`config.mk`:
```
export PLATFORM = asap7
export DESIGN_NAME = detector_trigger_fanout
export DESIGN_NICKNAME = d
export VERILOG_FILES = /design/src/rtl/sync_pkg.sv /design/src/rtl/detector_trigger_fanout_trig_channel.sv /design/src/rtl/detector_trigger_fanout.sv
export SDC_FILE = /design/constraint.sdc
export NUM_CORES = 1
export LEC_CHECK = 0
export BUFFER_PORTS_ARGS = -buffer_cell BUFx4_ASAP7_75t_R
export CORE_ASPECT_RATIO = 1.5
export CORE_MARGIN = 1.5
export CORE_UTILIZATION = 60
export CORNER = TC
export DETAILED_ROUTE_END_ITERATION = 8
export GPL_ROUTABILITY_DRIVEN = 0
export HOLD_SLACK_MARGIN = 8.0
export PLACE_DENSITY_LB_ADDON = 0.15
export SLEW_MARGIN = 10
export SYNTH_ARGS = -nofsm -noshare
export SYNTH_HDL_FRONTEND = slang
export SYNTH_SLANG_ARGS = --single-unit
```
`constraint.sdc`:
```
# times in ps, capacitances in fF
create_clock -name clock -period 540 [get_ports clock]
set_clock_uncertainty 20 [all_clocks]
set_input_delay 54 -clock clock [delete_from_list [all_inputs] [get_ports clock]]
set_output_delay 54 -clock clock [all_outputs]
set_load 2 [all_outputs]
```
`src/rtl/sync_pkg.sv`:
```
// Shared types for the sequencer / detector trigger path: shot FSM states and
// the default detector pulse width.
package sync_pkg;

    typedef enum logic [1:0] {
        IDLE       = 2'd0,
        FIRING     = 2'd1,
        WAIT_READY = 2'd2,
        DONE       = 2'd3
    } state_t;

    localparam int DEFAULT_PULSE_WIDTH = 50;

endpackage

```
`src/rtl/detector_trigger_fanout_trig_channel.sv`:
```
// One detector trigger channel: counts down the latched delay, then drives a
// fixed-width pulse and raises done on the edge the pulse falls.
module trig_channel
    import sync_pkg::*;
#(
    parameter int DW          = 20,
    parameter int PULSE_WIDTH = DEFAULT_PULSE_WIDTH
) (
    input  logic          clock,
    input  logic          reset,
    input  logic          start,
    input  logic [DW-1:0] delay,
    output logic          pulse,
    output logic          done
);

    localparam int PW_W = (PULSE_WIDTH > 1) ? $clog2(PULSE_WIDTH) : 1;
    localparam logic [PW_W-1:0] PW_LAST = PW_W'(PULSE_WIDTH - 1);

    logic            delaying_q, delaying_d;
    logic            pulse_q, pulse_d;
    logic            done_q, done_d;
    logic [DW-1:0]   dly_q, dly_d;
    logic [PW_W-1:0] pw_q, pw_d;

    // A down-counter reaching zero costs no extra state, so D = all-ones is safe.
    always_comb begin
        delaying_d = delaying_q;
        pulse_d    = pulse_q;
        done_d     = done_q;
        dly_d      = dly_q;
        pw_d       = pw_q;
        if (start) begin
            delaying_d = 1'b1;
            pulse_d    = 1'b0;
            done_d     = 1'b0;
            dly_d      = delay;
        end else if (delaying_q) begin
            if (dly_q == '0) begin
                delaying_d = 1'b0;
                pulse_d    = 1'b1;
                pw_d       = PW_LAST;
            end else begin
                dly_d = dly_q - 1'b1;
            end
        end else if (pulse_q) begin
            if (pw_q == '0) begin
                pulse_d = 1'b0;
                done_d  = 1'b1;
            end else begin
                pw_d = pw_q - 1'b1;
            end
        end
    end

    always_ff @(posedge clock) begin
        if (reset) begin
            delaying_q <= 1'b0;
            pulse_q    <= 1'b0;
            done_q     <= 1'b0;
            dly_q      <= '0;
            pw_q       <= '0;
        end else begin
            delaying_q <= delaying_d;
            pulse_q    <= pulse_d;
            done_q     <= done_d;
            dly_q      <= dly_d;
            pw_q       <= pw_d;
        end
    end

    assign pulse = pulse_q;
    assign done  = done_q;

endmodule

```
`src/rtl/detector_trigger_fanout.sv`:
```
// Fans the sequencer trigger out to N_CH delayed detector pulses and returns
// detector_ready once all enabled detectors are idle. Optional: TRIG_COUNT_EN.
module detector_trigger_fanout
    import sync_pkg::*;
#(
    parameter int N_CH          = 4,
    parameter int DW            = 20,
    parameter int PULSE_WIDTH   = DEFAULT_PULSE_WIDTH,
    parameter int READY_TIMEOUT = 1000
) (
    input  logic             clock,
    input  logic             reset,
    input  logic             trigger_in,
    input  logic [N_CH-1:0]  ch_enable,
    input  logic [N_CH*DW-1:0] ch_delay,
    input  logic [N_CH-1:0]  det_busy,
    output logic [N_CH-1:0]  det_trigger,
    output logic             detector_ready,
    output logic             timeout_flag,
    output logic             armed
`ifdef TRIG_COUNT_EN
    ,
    output logic [31:0]      trig_count
`endif
);

    localparam int WC_W = (READY_TIMEOUT > 1) ? $clog2(READY_TIMEOUT) : 1;
    localparam logic [WC_W-1:0] WAIT_LAST = WC_W'(READY_TIMEOUT - 1);

    state_t          state_q;
    logic            trig_q;
    logic [N_CH-1:0] en_q;
    logic [WC_W-1:0] wait_cnt_q;
    logic            ready_q;
    logic            timeout_q;
    logic            armed_q;

    logic            accept;
    logic [N_CH-1:0] start_w;
    logic [N_CH-1:0] pulse_w;
    logic [N_CH-1:0] done_w;
    logic            all_done;
    logic            busy_clear;

    assign accept     = (state_q == IDLE) && trigger_in && !trig_q;
    assign start_w    = accept ? ch_enable : '0;
    assign all_done   = &(done_w | ~en_q);
    assign busy_clear = ((det_busy & en_q) == '0);

    generate
        for (genvar gi = 0; gi < N_CH; gi++) begin : g_ch
            trig_channel #(
                .DW          (DW),
                .PULSE_WIDTH (PULSE_WIDTH)
            ) u_ch (
                .clock (clock),
                .reset (reset),
                .start (start_w[gi]),
                .delay (ch_delay[gi*DW +: DW]),
                .pulse (pulse_w[gi]),
                .done  (done_w[gi])
            );
        end
    endgenerate

    always_ff @(posedge clock) begin
        if (reset) begin
            state_q    <= IDLE;
            trig_q     <= 1'b0;
            en_q       <= '0;
            wait_cnt_q <= '0;
            ready_q    <= 1'b0;
            timeout_q  <= 1'b0;
            armed_q    <= 1'b1;
        end else begin
            trig_q <= trigger_in;
            case (state_q)
                IDLE: begin
                    if (accept) begin
                        state_q   <= FIRING;
                        en_q      <= ch_enable;
                        timeout_q <= 1'b0;
                        armed_q   <= 1'b0;
                    end
                end
                FIRING: begin
                    if (all_done) begin
                        state_q    <= WAIT_READY;
                        wait_cnt_q <= '0;
                    end
                end
                WAIT_READY: begin
                    // A detector going idle on the last allowed cycle is not a timeout.
                    if (busy_clear) begin
                        state_q <= DONE;
                        ready_q <= 1'b1;
                    end else if (wait_cnt_q == WAIT_LAST) begin
                        state_q   <= DONE;
                        ready_q   <= 1'b1;
                        timeout_q <= 1'b1;
                    end else begin
                        wait_cnt_q <= wait_cnt_q + 1'b1;
                    end
                end
                DONE: begin
                    if (!trigger_in) begin
                        state_q <= IDLE;
                        ready_q <= 1'b0;
                        armed_q <= 1'b1;
                    end
                end
                default: state_q <= IDLE;
            endcase
        end
    end

    assign det_trigger    = pulse_w;
    assign detector_ready = ready_q;
    assign timeout_flag   = timeout_q;
    assign armed          = armed_q;

`ifdef TRIG_COUNT_EN
    logic [31:0] trig_count_q;

    always_ff @(posedge clock) begin
        if (reset) begin
            trig_count_q <= '0;
        end else if (accept) begin
            trig_count_q <= trig_count_q + 32'd1;
        end
    end

    assign trig_count = trig_count_q;
`endif

endmodule
```
======== Word level (Yosys, flattened, before mapping) ========
Index checks and enable logic that the tools add are counted.
word-level totals
  output and inout port bits .............. 7
  logic and storage cells ................. 194
  input port bits ......................... 91
  flip-flop bits (word level) ............. 136
operators by class
  equal/unequal tests ..................... 23
  reductions and logical operators ........ 48
  add/sub/neg operators ................... 9
  muxes and demuxes ....................... 76
  bitwise gates (word level) .............. 11
operators by type and width
  cell                     count
  $mux W20                 12
  $mux W6                  16
  $logic_not A20 Y1        4
  $sub A20 B1 Y20 const B  4
  $mux W1                  34
  $reduce_and A4 Y1        8
  $mux W10                 3
  $ne A2 B2 Y1 const B     14
  $logic_not A6 Y1         4
  $reduce_bool A2 Y1       12
  $sub A6 B1 Y6 const B    4
  $pmux W10 S2             1
  $reduce_and A3 Y1        6
  $add A10 B1 Y10 const B  1
  $eq A10 B10 Y1 const B   1
  $mux W2                  5
  $reduce_and A2 Y1        5
  $ne A2 B1 Y1 const B     4
  $not A1 Y1               8
  $pmux W2 S4              1
  $reduce_or A2 Y1         4
  $pmux W1 S2              3
  $and A4 B4 Y4            1
  $eq A2 B2 Y1 const B     2
  other kinds (9)          10

======== Longest topological paths before layout ========
Gate-level depths: netlist (run 1).
  depth after elaboration ................. 6
  gate-level depth with buffers ........... 9
  gate-level depth less buffers ........... 6

======== Hierarchy ========
Synthesis (run 1) repeated with hierarchy kept, for this count alone.
unflattened totals
  cell total of the unflattened synthesis .. 995
  area total of the unflattened synthesis .. 124.863 µm²
modules (own cells, without submodules)
  module                           area an instance (µm²)  cells each  instances  sequential area each (µm²)
  trig_channel (g_ch[0].u_ch ...)  26.754                  209         3          8.456
  trig_channel (g_ch[3].u_ch)      27.760                  229         1          8.456
  detector_trigger_fanout          16.840                  139         1          5.832

======== Worst setup path after synthesis (run 1) ========
No wires, ideal clock.
  path type ............................... register to register
  start point ............................. reg wait_cnt_q[4]
  end point ............................... reg wait_cnt_q[4]
  cell stages (with the launch flop) ...... 9
  period minus slack after synthesis ...... 320.0 ps
  setup time .............................. 21.5 ps
  path slack .............................. 220.0 ps
  arrival time ............................ 278.4 ps
  cells stage by stage .................... DFFHQNx1 INVx1 OR4x1 OR5x1 AO21x1 BUFx6f BUFx12f OA21x2 OAI22x1
between the ends
  longest elaborated chain between the ends .. 4
ends and longest elaborated chain
  element                   RTL line                        source
  start: declaration        detector_trigger_fanout.sv:33   logic [WC_W-1:0] wait_cnt_q;
  start signal: assignment  detector_trigger_fanout.sv:102  wait_cnt_q <= wait_cnt_q + 1'b1;
  $add A10 B1 Y10           detector_trigger_fanout.sv:102
  $mux W10                  detector_trigger_fanout.sv:97   end else if (wait_cnt_q == WAIT_LAST) begin
  $mux W10                  detector_trigger_fanout.sv:94   if (busy_clear) begin
  $pmux W10 S2              detector_trigger_fanout.sv:77   case (state_q)
Several ways; a longest one is shown, not always the timed one. The select of a mux whose other input is x is not followed.
A chain may end at the register's enable or synchronous reset.

======== Worst setup path in the final report (run 1) ========
  start point ............................. reg state_q[1]
  end point ............................... reg g_ch[2].u_ch.pw_q[3]
between the ends
  longest elaborated chain between the ends .. 6
ends and longest elaborated chain
  element                           RTL line                                    source
  start: declaration                detector_trigger_fanout.sv:30               state_t state_q;
  start signal: assignment          detector_trigger_fanout.sv:68               state_q <= IDLE;
  start signal: assignment          detector_trigger_fanout.sv:80               state_q <= FIRING;
  start signal: assignment          detector_trigger_fanout.sv:88               state_q <= WAIT_READY;
  $logic_not A2 Y1                  detector_trigger_fanout.sv:45               assign accept = (state_q == IDLE) && trigger_in && !trig_q;
  $logic_and A1 B1 Y1 (2 in a row)  detector_trigger_fanout.sv:45
  $mux W4                           detector_trigger_fanout.sv:46               assign start_w = accept ? ch_enable : '0;
  $not A1 Y1 (no line)              -
  $reduce_and A4 Y1 (no line)       -
  end signal: assignment            detector_trigger_fanout_trig_channel.sv:68  pw_q <= pw_d;
  end: declaration                  detector_trigger_fanout_trig_channel.sv:24  logic [PW_W-1:0] pw_q, pw_d;
No other way between the ends.

==> results of run 1 <==
flip-flops by register name (all words and copies together) (netlist names):
signal / flops
armed: 1
g_ch.u_ch.done: 4
wait_cnt_q: 10
trig_q: 1
en_q: 4
state_q: 2
g_ch.u_ch.delaying_q: 4
detector_ready: 1
g_ch.u_ch.pw_q: 24
g_ch.u_ch.pulse: 4
g_ch.u_ch.dly_q: 80
timeout_flag: 1
worst max path at each step:
stage | slack [ps] | to | start
2_1_floorplan | 220 | wait_cnt_q[4] | wait_cnt_q[4]
3_3_place_gp | 151 | g_ch[2].u_ch.pw_q[3] | state_q[1]
3_5_place_dp | 143 | g_ch[2].u_ch.pw_q[3] | state_q[1]
4_1_cts | 138 | g_ch[2].u_ch.pw_q[3] | state_q[1]
5_1_grt | 123 | g_ch[2].u_ch.pw_q[3] | state_q[1]
6_report | 135 | g_ch[2].u_ch.pw_q[3] | state_q[1]
metrics by stage:
stage	setup WS, ps	utilization	power (mW)	instances	hold slack [ps]
global placement	151.3	0.6589	0.8147	1125	38.58
CTS	137.9	0.7269	1.148	1261	8.193
floorplan	220.0	-	0.7756	959	36.24
finish	135.4	0.7299	1.151	1269	11.36
detailed placement	142.6	0.6589	0.8170	1125	38.74
global route	123.3	0.7299	1.182	1269	8.269
cells in the final DEF, fill, tap and decap left out, drive strengths merged:
cell,synthesis,final
AOI21,44,44
OA22,1,1
DFFHQN,136,136
XNOR2,27,27
NOR2,37,37
AND4,51,51
OAI21,13,13
NAND3,10,10
INV,73,75
AOI221,3,3
AOI211,9,9
OAI22,4,4
AO22,5,5
AND3,95,95
OR5,3,3
AO21,72,72
AND5,25,25
XOR2,7,7
NAND2,56,56
OR4,9,9
AO32,14,14
AO221,4,4
OR3,30,30
OR2,17,17
NOR3,3,3
OA21,72,72
AND2,52,52
BUF,63,245
OA211,24,24
area by class of cell:
| class | count | area [um^2] |
|---|---|---|
| clock buffer | 30 | 5.511 |
| clock inverter | 2 | 0.1458 |
| fill | 1007 | 52.60 |
| inverter | 73 | 3.208 |
| multi-input combinational | 687 | 71.28 |
| sequential | 136 | 39.66 |
| tap | 126 | 3.674 |
| timing repair buffer | 215 | 18.65 |
metal layers:
| layer | routed length [um] | vias up | part of all wire |
|---|---|---|---|
| M7 | 0 | - | 0 |
| M6 | 0 | 0 | 0 |
| M5 | 104 | 0 | 0.042 |
| M4 | 175 | 88 | 0.070 |
| M3 | 1328 | 452 | 0.53 |
| M2 | 881 | 4996 | 0.35 |
| M1 | - | 3786 | - |
report_power, final:
group / internal, mW / switching, mW / total, mW
combinational: 0.217 / 0.204 / 0.421
sequential: 0.361 / 0.0451 / 0.406
clock: 0.205 / 0.119 / 0.324
total: 0.784 / 0.368 / 1.15
worst min-delay path, stage by stage:
cell	delay, ps
BUFx2_ASAP7_75t_R	13
BUFx4_ASAP7_75t_R	26
NOR2x1_ASAP7_75t_R	14
NOR2x1_ASAP7_75t_R	12
OAI21x1_ASAP7_75t_R	9
logic make-up (layout without fill, tap and decap cells):
family                    count (synthesis)  count (layout)  synth area share
DFF                                     136             136            0.3328
and+or+nand+nor                         388             388            0.3098
buffers and inverters                   136             320           0.06912
xor gates and xnor gates                 34              34           0.04575
AOI/OAI and AO/OA                       265             265            0.2426
==> metrics.txt, run 1 <==
worst-case vdd ir drop 3.138 mV; Reg2Reg Depth 6; synthesized instance count 959; top-count cell post-synth DFFHQNx1_ASAP7_75t_R; cells taking the most area after synthesis DFFHQNx1_ASAP7_75t_R, AND3x1_ASAP7_75t_R, OA21x2_ASAP7_75t_R; CTS Root Cell BUFx4_ASAP7_75t_R; source-to-sink clock delay at the later pin of the worst-skew pair 85 ps; part of the cycle the worst path needs 0.7492; run status finished clean; final setup TNS 0 ps; TritonCTS Buffers 17; number of setup violations in the final report 0; vias per std cell between 7 and 8; internal reg-to-reg setup slack roughly 140 ps; CTS tree built; n_diodes 0; share of flip-flops with an asynchronous set or reset 0; worst slew slack as a fraction of its limit 0.3431; first-pass GRT wire length 4013 um; Worst Path Buf+Inv 0; Worst-path clk slew between 10 and 15 ps; violation count after the first detailed-routing iteration 216; maximum clock frequency 2472 MHz; M3 Resource Use GR 0.2248; sequence of cells on the critical path AND4x2 -> NAND2x1 -> OA21x2 -> AND2x4 -> AO21x1 -> AO32x1; number of cells traversed by the worst hold path 5; pin count of the biggest net entering global routing 51; synth-to-layout area growth 19.26%; post-route DRC violation count 0; htree depth 4; starting density of the core 0.6120; Die Y-Extent 20.26 um; Worst-Margin Slew approximately 210 ps; WP data arrival 462 ps; number of distinct library cells after synthesis 39; Design Area, Final 142.1 um^2; critical path launch point type flip-flop; path type of the worst setup path reg2reg; source of the worst register-to-register timing path state_q[1]; required time of the worst setup path 597 ps; average instance area after synthesis around 0.12 um^2; deepest clock path buffer count 2; Final Hold Viols 0; number of buffers inserted by post-CTS setup repair 0; RSZ-0062 raised after global routing false; routed wirelength normalized by instance count about 2.0 um; first-pass detailed-route iteration total 4; sink count of the clock tree roughly 140; stages on the worst setup path 6; type of destination of the critical path flip-flop; number of primary I/O pins 98; gr busiest metal M3; area of the core 194.7 um^2; max-slew violation count 0; hpwl dp 1720 um; cell family contributing the most delay on the critical path simple AND/OR/NAND/NOR gates; total congestion overflow after global routing 0; start point of the worst min-delay path trigger_in; Rows 63; Pleak 135.1 nW; reported max-cap violation count 0; # resized after CTS 0; Post-synth top cells DFFHQNx1_ASAP7_75t_R, AND3x1_ASAP7_75t_R, INVx1_ASAP7_75t_R; fraction of final layout cells with drive strength greater than 1 0.3972; Pwr per Cell Area 8101 nW/um^2; top cell type by total area after synthesis DFFHQNx1_ASAP7_75t_R; CP max-delay cell AND4x2_ASAP7_75t_R; Critical Path Fanout Max 24; Main synth FF type DFFHQNx1_ASAP7_75t_R; Min Clock Period, post-route 404.6 ps; Vias 9322; vias in the first global route 8830; number of storage elements in the synthesis netlist between 100 and 150; reg-to-reg critical path endpoint g_ch[2].u_ch.pw_q[3]; Post-Synthesis Cell Area 119.2 um^2; Yosys Warn Count 1; placed instance area 128.3 um^2; wire length after detailed routing 2490 um; M2 layer usage reported by global route 0.2092; DRT antenna net count 0; worst hold path endpoint armed; synthesized netlist net count 1050; hold buffer count at cts roughly 100; Tightest Hold Check Type in2reg; Critical Path Max Stage Delay 90 ps; net total in the final layout 1221; sequential-to-total area share from yosys stat 0.3328; count of input and output buffers 97; M4 Track Usage GR 0.02443; GRT Util Overall 0.1018; Die Footprint roughly 290 um^2; Yosys top cell area share 0.3328; horizontal extent of the die between 10 and 15 um
Note: power is estimated with default switching activity, not from simulation.
==> run 2: changes to the inputs <==
--- a/config.mk
+++ b/config.mk
@@ -8,7 +8,7 @@
 export BUFFER_PORTS_ARGS = -buffer_cell BUFx4_ASAP7_75t_R
 export CORE_ASPECT_RATIO = 1.5
 export CORE_MARGIN = 1.5
-export CORE_UTILIZATION = 60
+export CORE_UTILIZATION = 54
 export CORNER = TC
 export DETAILED_ROUTE_END_ITERATION = 8
 export GPL_ROUTABILITY_DRIVEN = 0
==> constraint.sdc (replaced) <==
# times in ps, capacitances in fF
create_clock -name clock -period 330 [get_ports clock]
set_clock_uncertainty 20 [all_clocks]
set_input_delay 33 -clock clock [delete_from_list [all_inputs] [get_ports clock]]
set_output_delay 33 -clock clock [all_outputs]
set_load 2 [all_outputs]
==> metrics.txt, run 2 (synthesis results as in run 1) <==
final-layout fill cell count 1100; Worst-path clk slew 15 ps; Rows 66; TritonCTS Buffers 17; Tightest Hold Check Type in2reg; number of primary I/O pins between 90 and 100; most common cell after layout, fill and taps aside BUFx2_ASAP7_75t_R; switch share 0.3199; Final Hold Viols 0; Die Y-Extent 21.19 um; pre-CTS setup slack -1.189 ps; sink count of the clock tree between 100 and 150; CTS tree built; required time of the worst setup path 381 ps; Seq. cell area about 40 um^2; synth-to-layout area growth 34.52%; clock network power share 0.251; critical path launch point type flip-flop; total congestion overflow after global routing 0; CTS Root Cell BUFx4_ASAP7_75t_R; reported max-cap violation count 0; part of the cycle the worst path needs 0.9810; DRT antenna net count 0; max-slew violation count 0; overall power of the completed layout 1.965 mW; setup ws final approximately 6.3 ps; Die Footprint 320.6 um^2; hpwl dp between 1500 and 2000 um; commonest non-fill, non-tap cells in the layout BUFx2_ASAP7_75t_R, DFFHQNx1_ASAP7_75t_R, BUFx4_ASAP7_75t_R; max FFs per register 80; Min Clock Period, post-route 323.7 ps; number of setup violations in the final report 0; Cell Count, Final, Fillers Out 1504; area of the core approximately 220 um^2; internal power component 1.337 mW; htree depth 4; Multi-input gate area 71.37 um^2; Worst-Margin Slew between 100 and 150 ps; WP data arrival roughly 370 ps; GRT Util Overall 0.1043; maximum clock frequency ~3100 MHz; deepest clock path buffer count 2; worst slew slack as a fraction of its limit 0.6823; fraction of final layout cells with drive strength greater than 1 0.5000; net total in the final layout 1451; starting density of the core 0.5529; biggest regs g_ch.u_ch.dly_q: 80 flops, g_ch.u_ch.pw_q: 24 flops, wait_cnt_q: 10 flops; internal reg-to-reg setup slack 6 ps; horizontal extent of the die 15.13 um; source-to-sink clock delay at the later pin of the worst-skew pair around 85 ps; pin count of the biggest net entering global routing 42; Vias 10460; Flop pwr share 0.324; sw power 0.6287 mW; first-pass detailed-route iteration total 4; n_diodes 0; path type of the worst setup path reg2reg; RSZ-0062 raised after global routing false; run status finished clean; Pleak between 150 and 200 nW; vias in the first global route 10040; vias per std cell 6.953; Pwr per Cell Area 12260 nW/um^2; post-route DRC violation count 0; violation count after the first detailed-routing iteration 148; final cell utilization of the core 0.7438; wire length after detailed routing around 2800 um; routed wirelength normalized by instance count 1.858 um; count of input and output buffers 97; Cell Count Post-Placement 1208; Comb power frac 0.425; first-pass GRT wire length 4497 um; register with the most flip-flops g_ch.u_ch.dly_q; type of destination of the critical path flip-flop; worst-case vdd ir drop 4.595 mV; Critical Path Fanout Max 9
-- run 2: cell count changes in the layout (fill, tap and decap cells not counted), sizes merged --
| cell | previous run | this run |
|---|---|---|
| BUF | 245 | 473 |
| INV | 75 | 76 |
-- run 2: cell type report --
cell class | count | share of cell area
Clock buffer | 28 | 0.03065
Clock inverter | 3 | 0.001728
Inverter | 73 | 0.02001
Multi-Input combinational cell | 687 | 0.4452
Sequential cell | 136 | 0.2474
Tap cell | 132 | 0.02401
Timing Repair Buffer | 445 | 0.2311
-- run 2: power groups by stage --
stage | combinational [mW] | clock, mW | sequential, mW
after detailed placement | 0.750 | 0 | 0.651
after global placement | 0.749 | 0 | 0.651
after CTS | 0.817 | 0.499 | 0.636
after floorplan | 0.610 | 0 | 0.659
final | 0.835 | 0.494 | 0.636
after global routing | 0.867 | 0.514 | 0.639
-- run 2: metrics by stage --
step	setup TNS (ps)	hold WS, ps	instance area, um^2
detailed placement	-1.189	41.33	135.6
global route	0	8.044	160.3
finish	0	11.01	160.3
global placement	0	39.54	135.6
floorplan	0	19.58	119.2
CTS	0	-44.76	159.0
-- run 2: timing repair --
item / in CTS / in global routing
setup buffers: 0 / 7
endpoints found under the hold margin: 96 / 6
hold buffers: 249 / 9
pin swaps: 0 / 3
resized for setup: 1 / 2
cloned: 0 / 0
endpoints found under the setup margin: 4 / 11
-- run 2: metal layers --
layer	GRT usage	vias up	wire length, um
M2	0.2158	5632	996
M3	0.2346	496	1500
M7	0	-	0
M6	0	0	0
M4	0.02250	84	213
M5	0.02762	0	84
M1	-	4245	-
-- run 2: critical path, stage by stage (launching register included) --
cell	delay, ps
DFFHQNx1_ASAP7_75t_R	63
AND4x2_ASAP7_75t_R	53
AND5x2_ASAP7_75t_R	53
OR3x1_ASAP7_75t_R	30
XNOR2x2_ASAP7_75t_R	38
NAND2x1_ASAP7_75t_R	9
OA211x2_ASAP7_75t_R	28
BUFx2_ASAP7_75t_R	18
-- run 2: path summary, 6_finish.rpt --
check,startpoint,to,cells past startpoint
worst max-delay path,g_ch[2].u_ch.dly_q[0],g_ch[2].u_ch.dly_q[4],7
worst max register to register,g_ch[2].u_ch.dly_q[0],g_ch[2].u_ch.dly_q[4],7
worst min-delay path,ch_delay[4],g_ch[0].u_ch.dly_q[4],6
worst min register to register,g_ch[3].u_ch.pw_q[3],g_ch[3].u_ch.pw_q[3],1
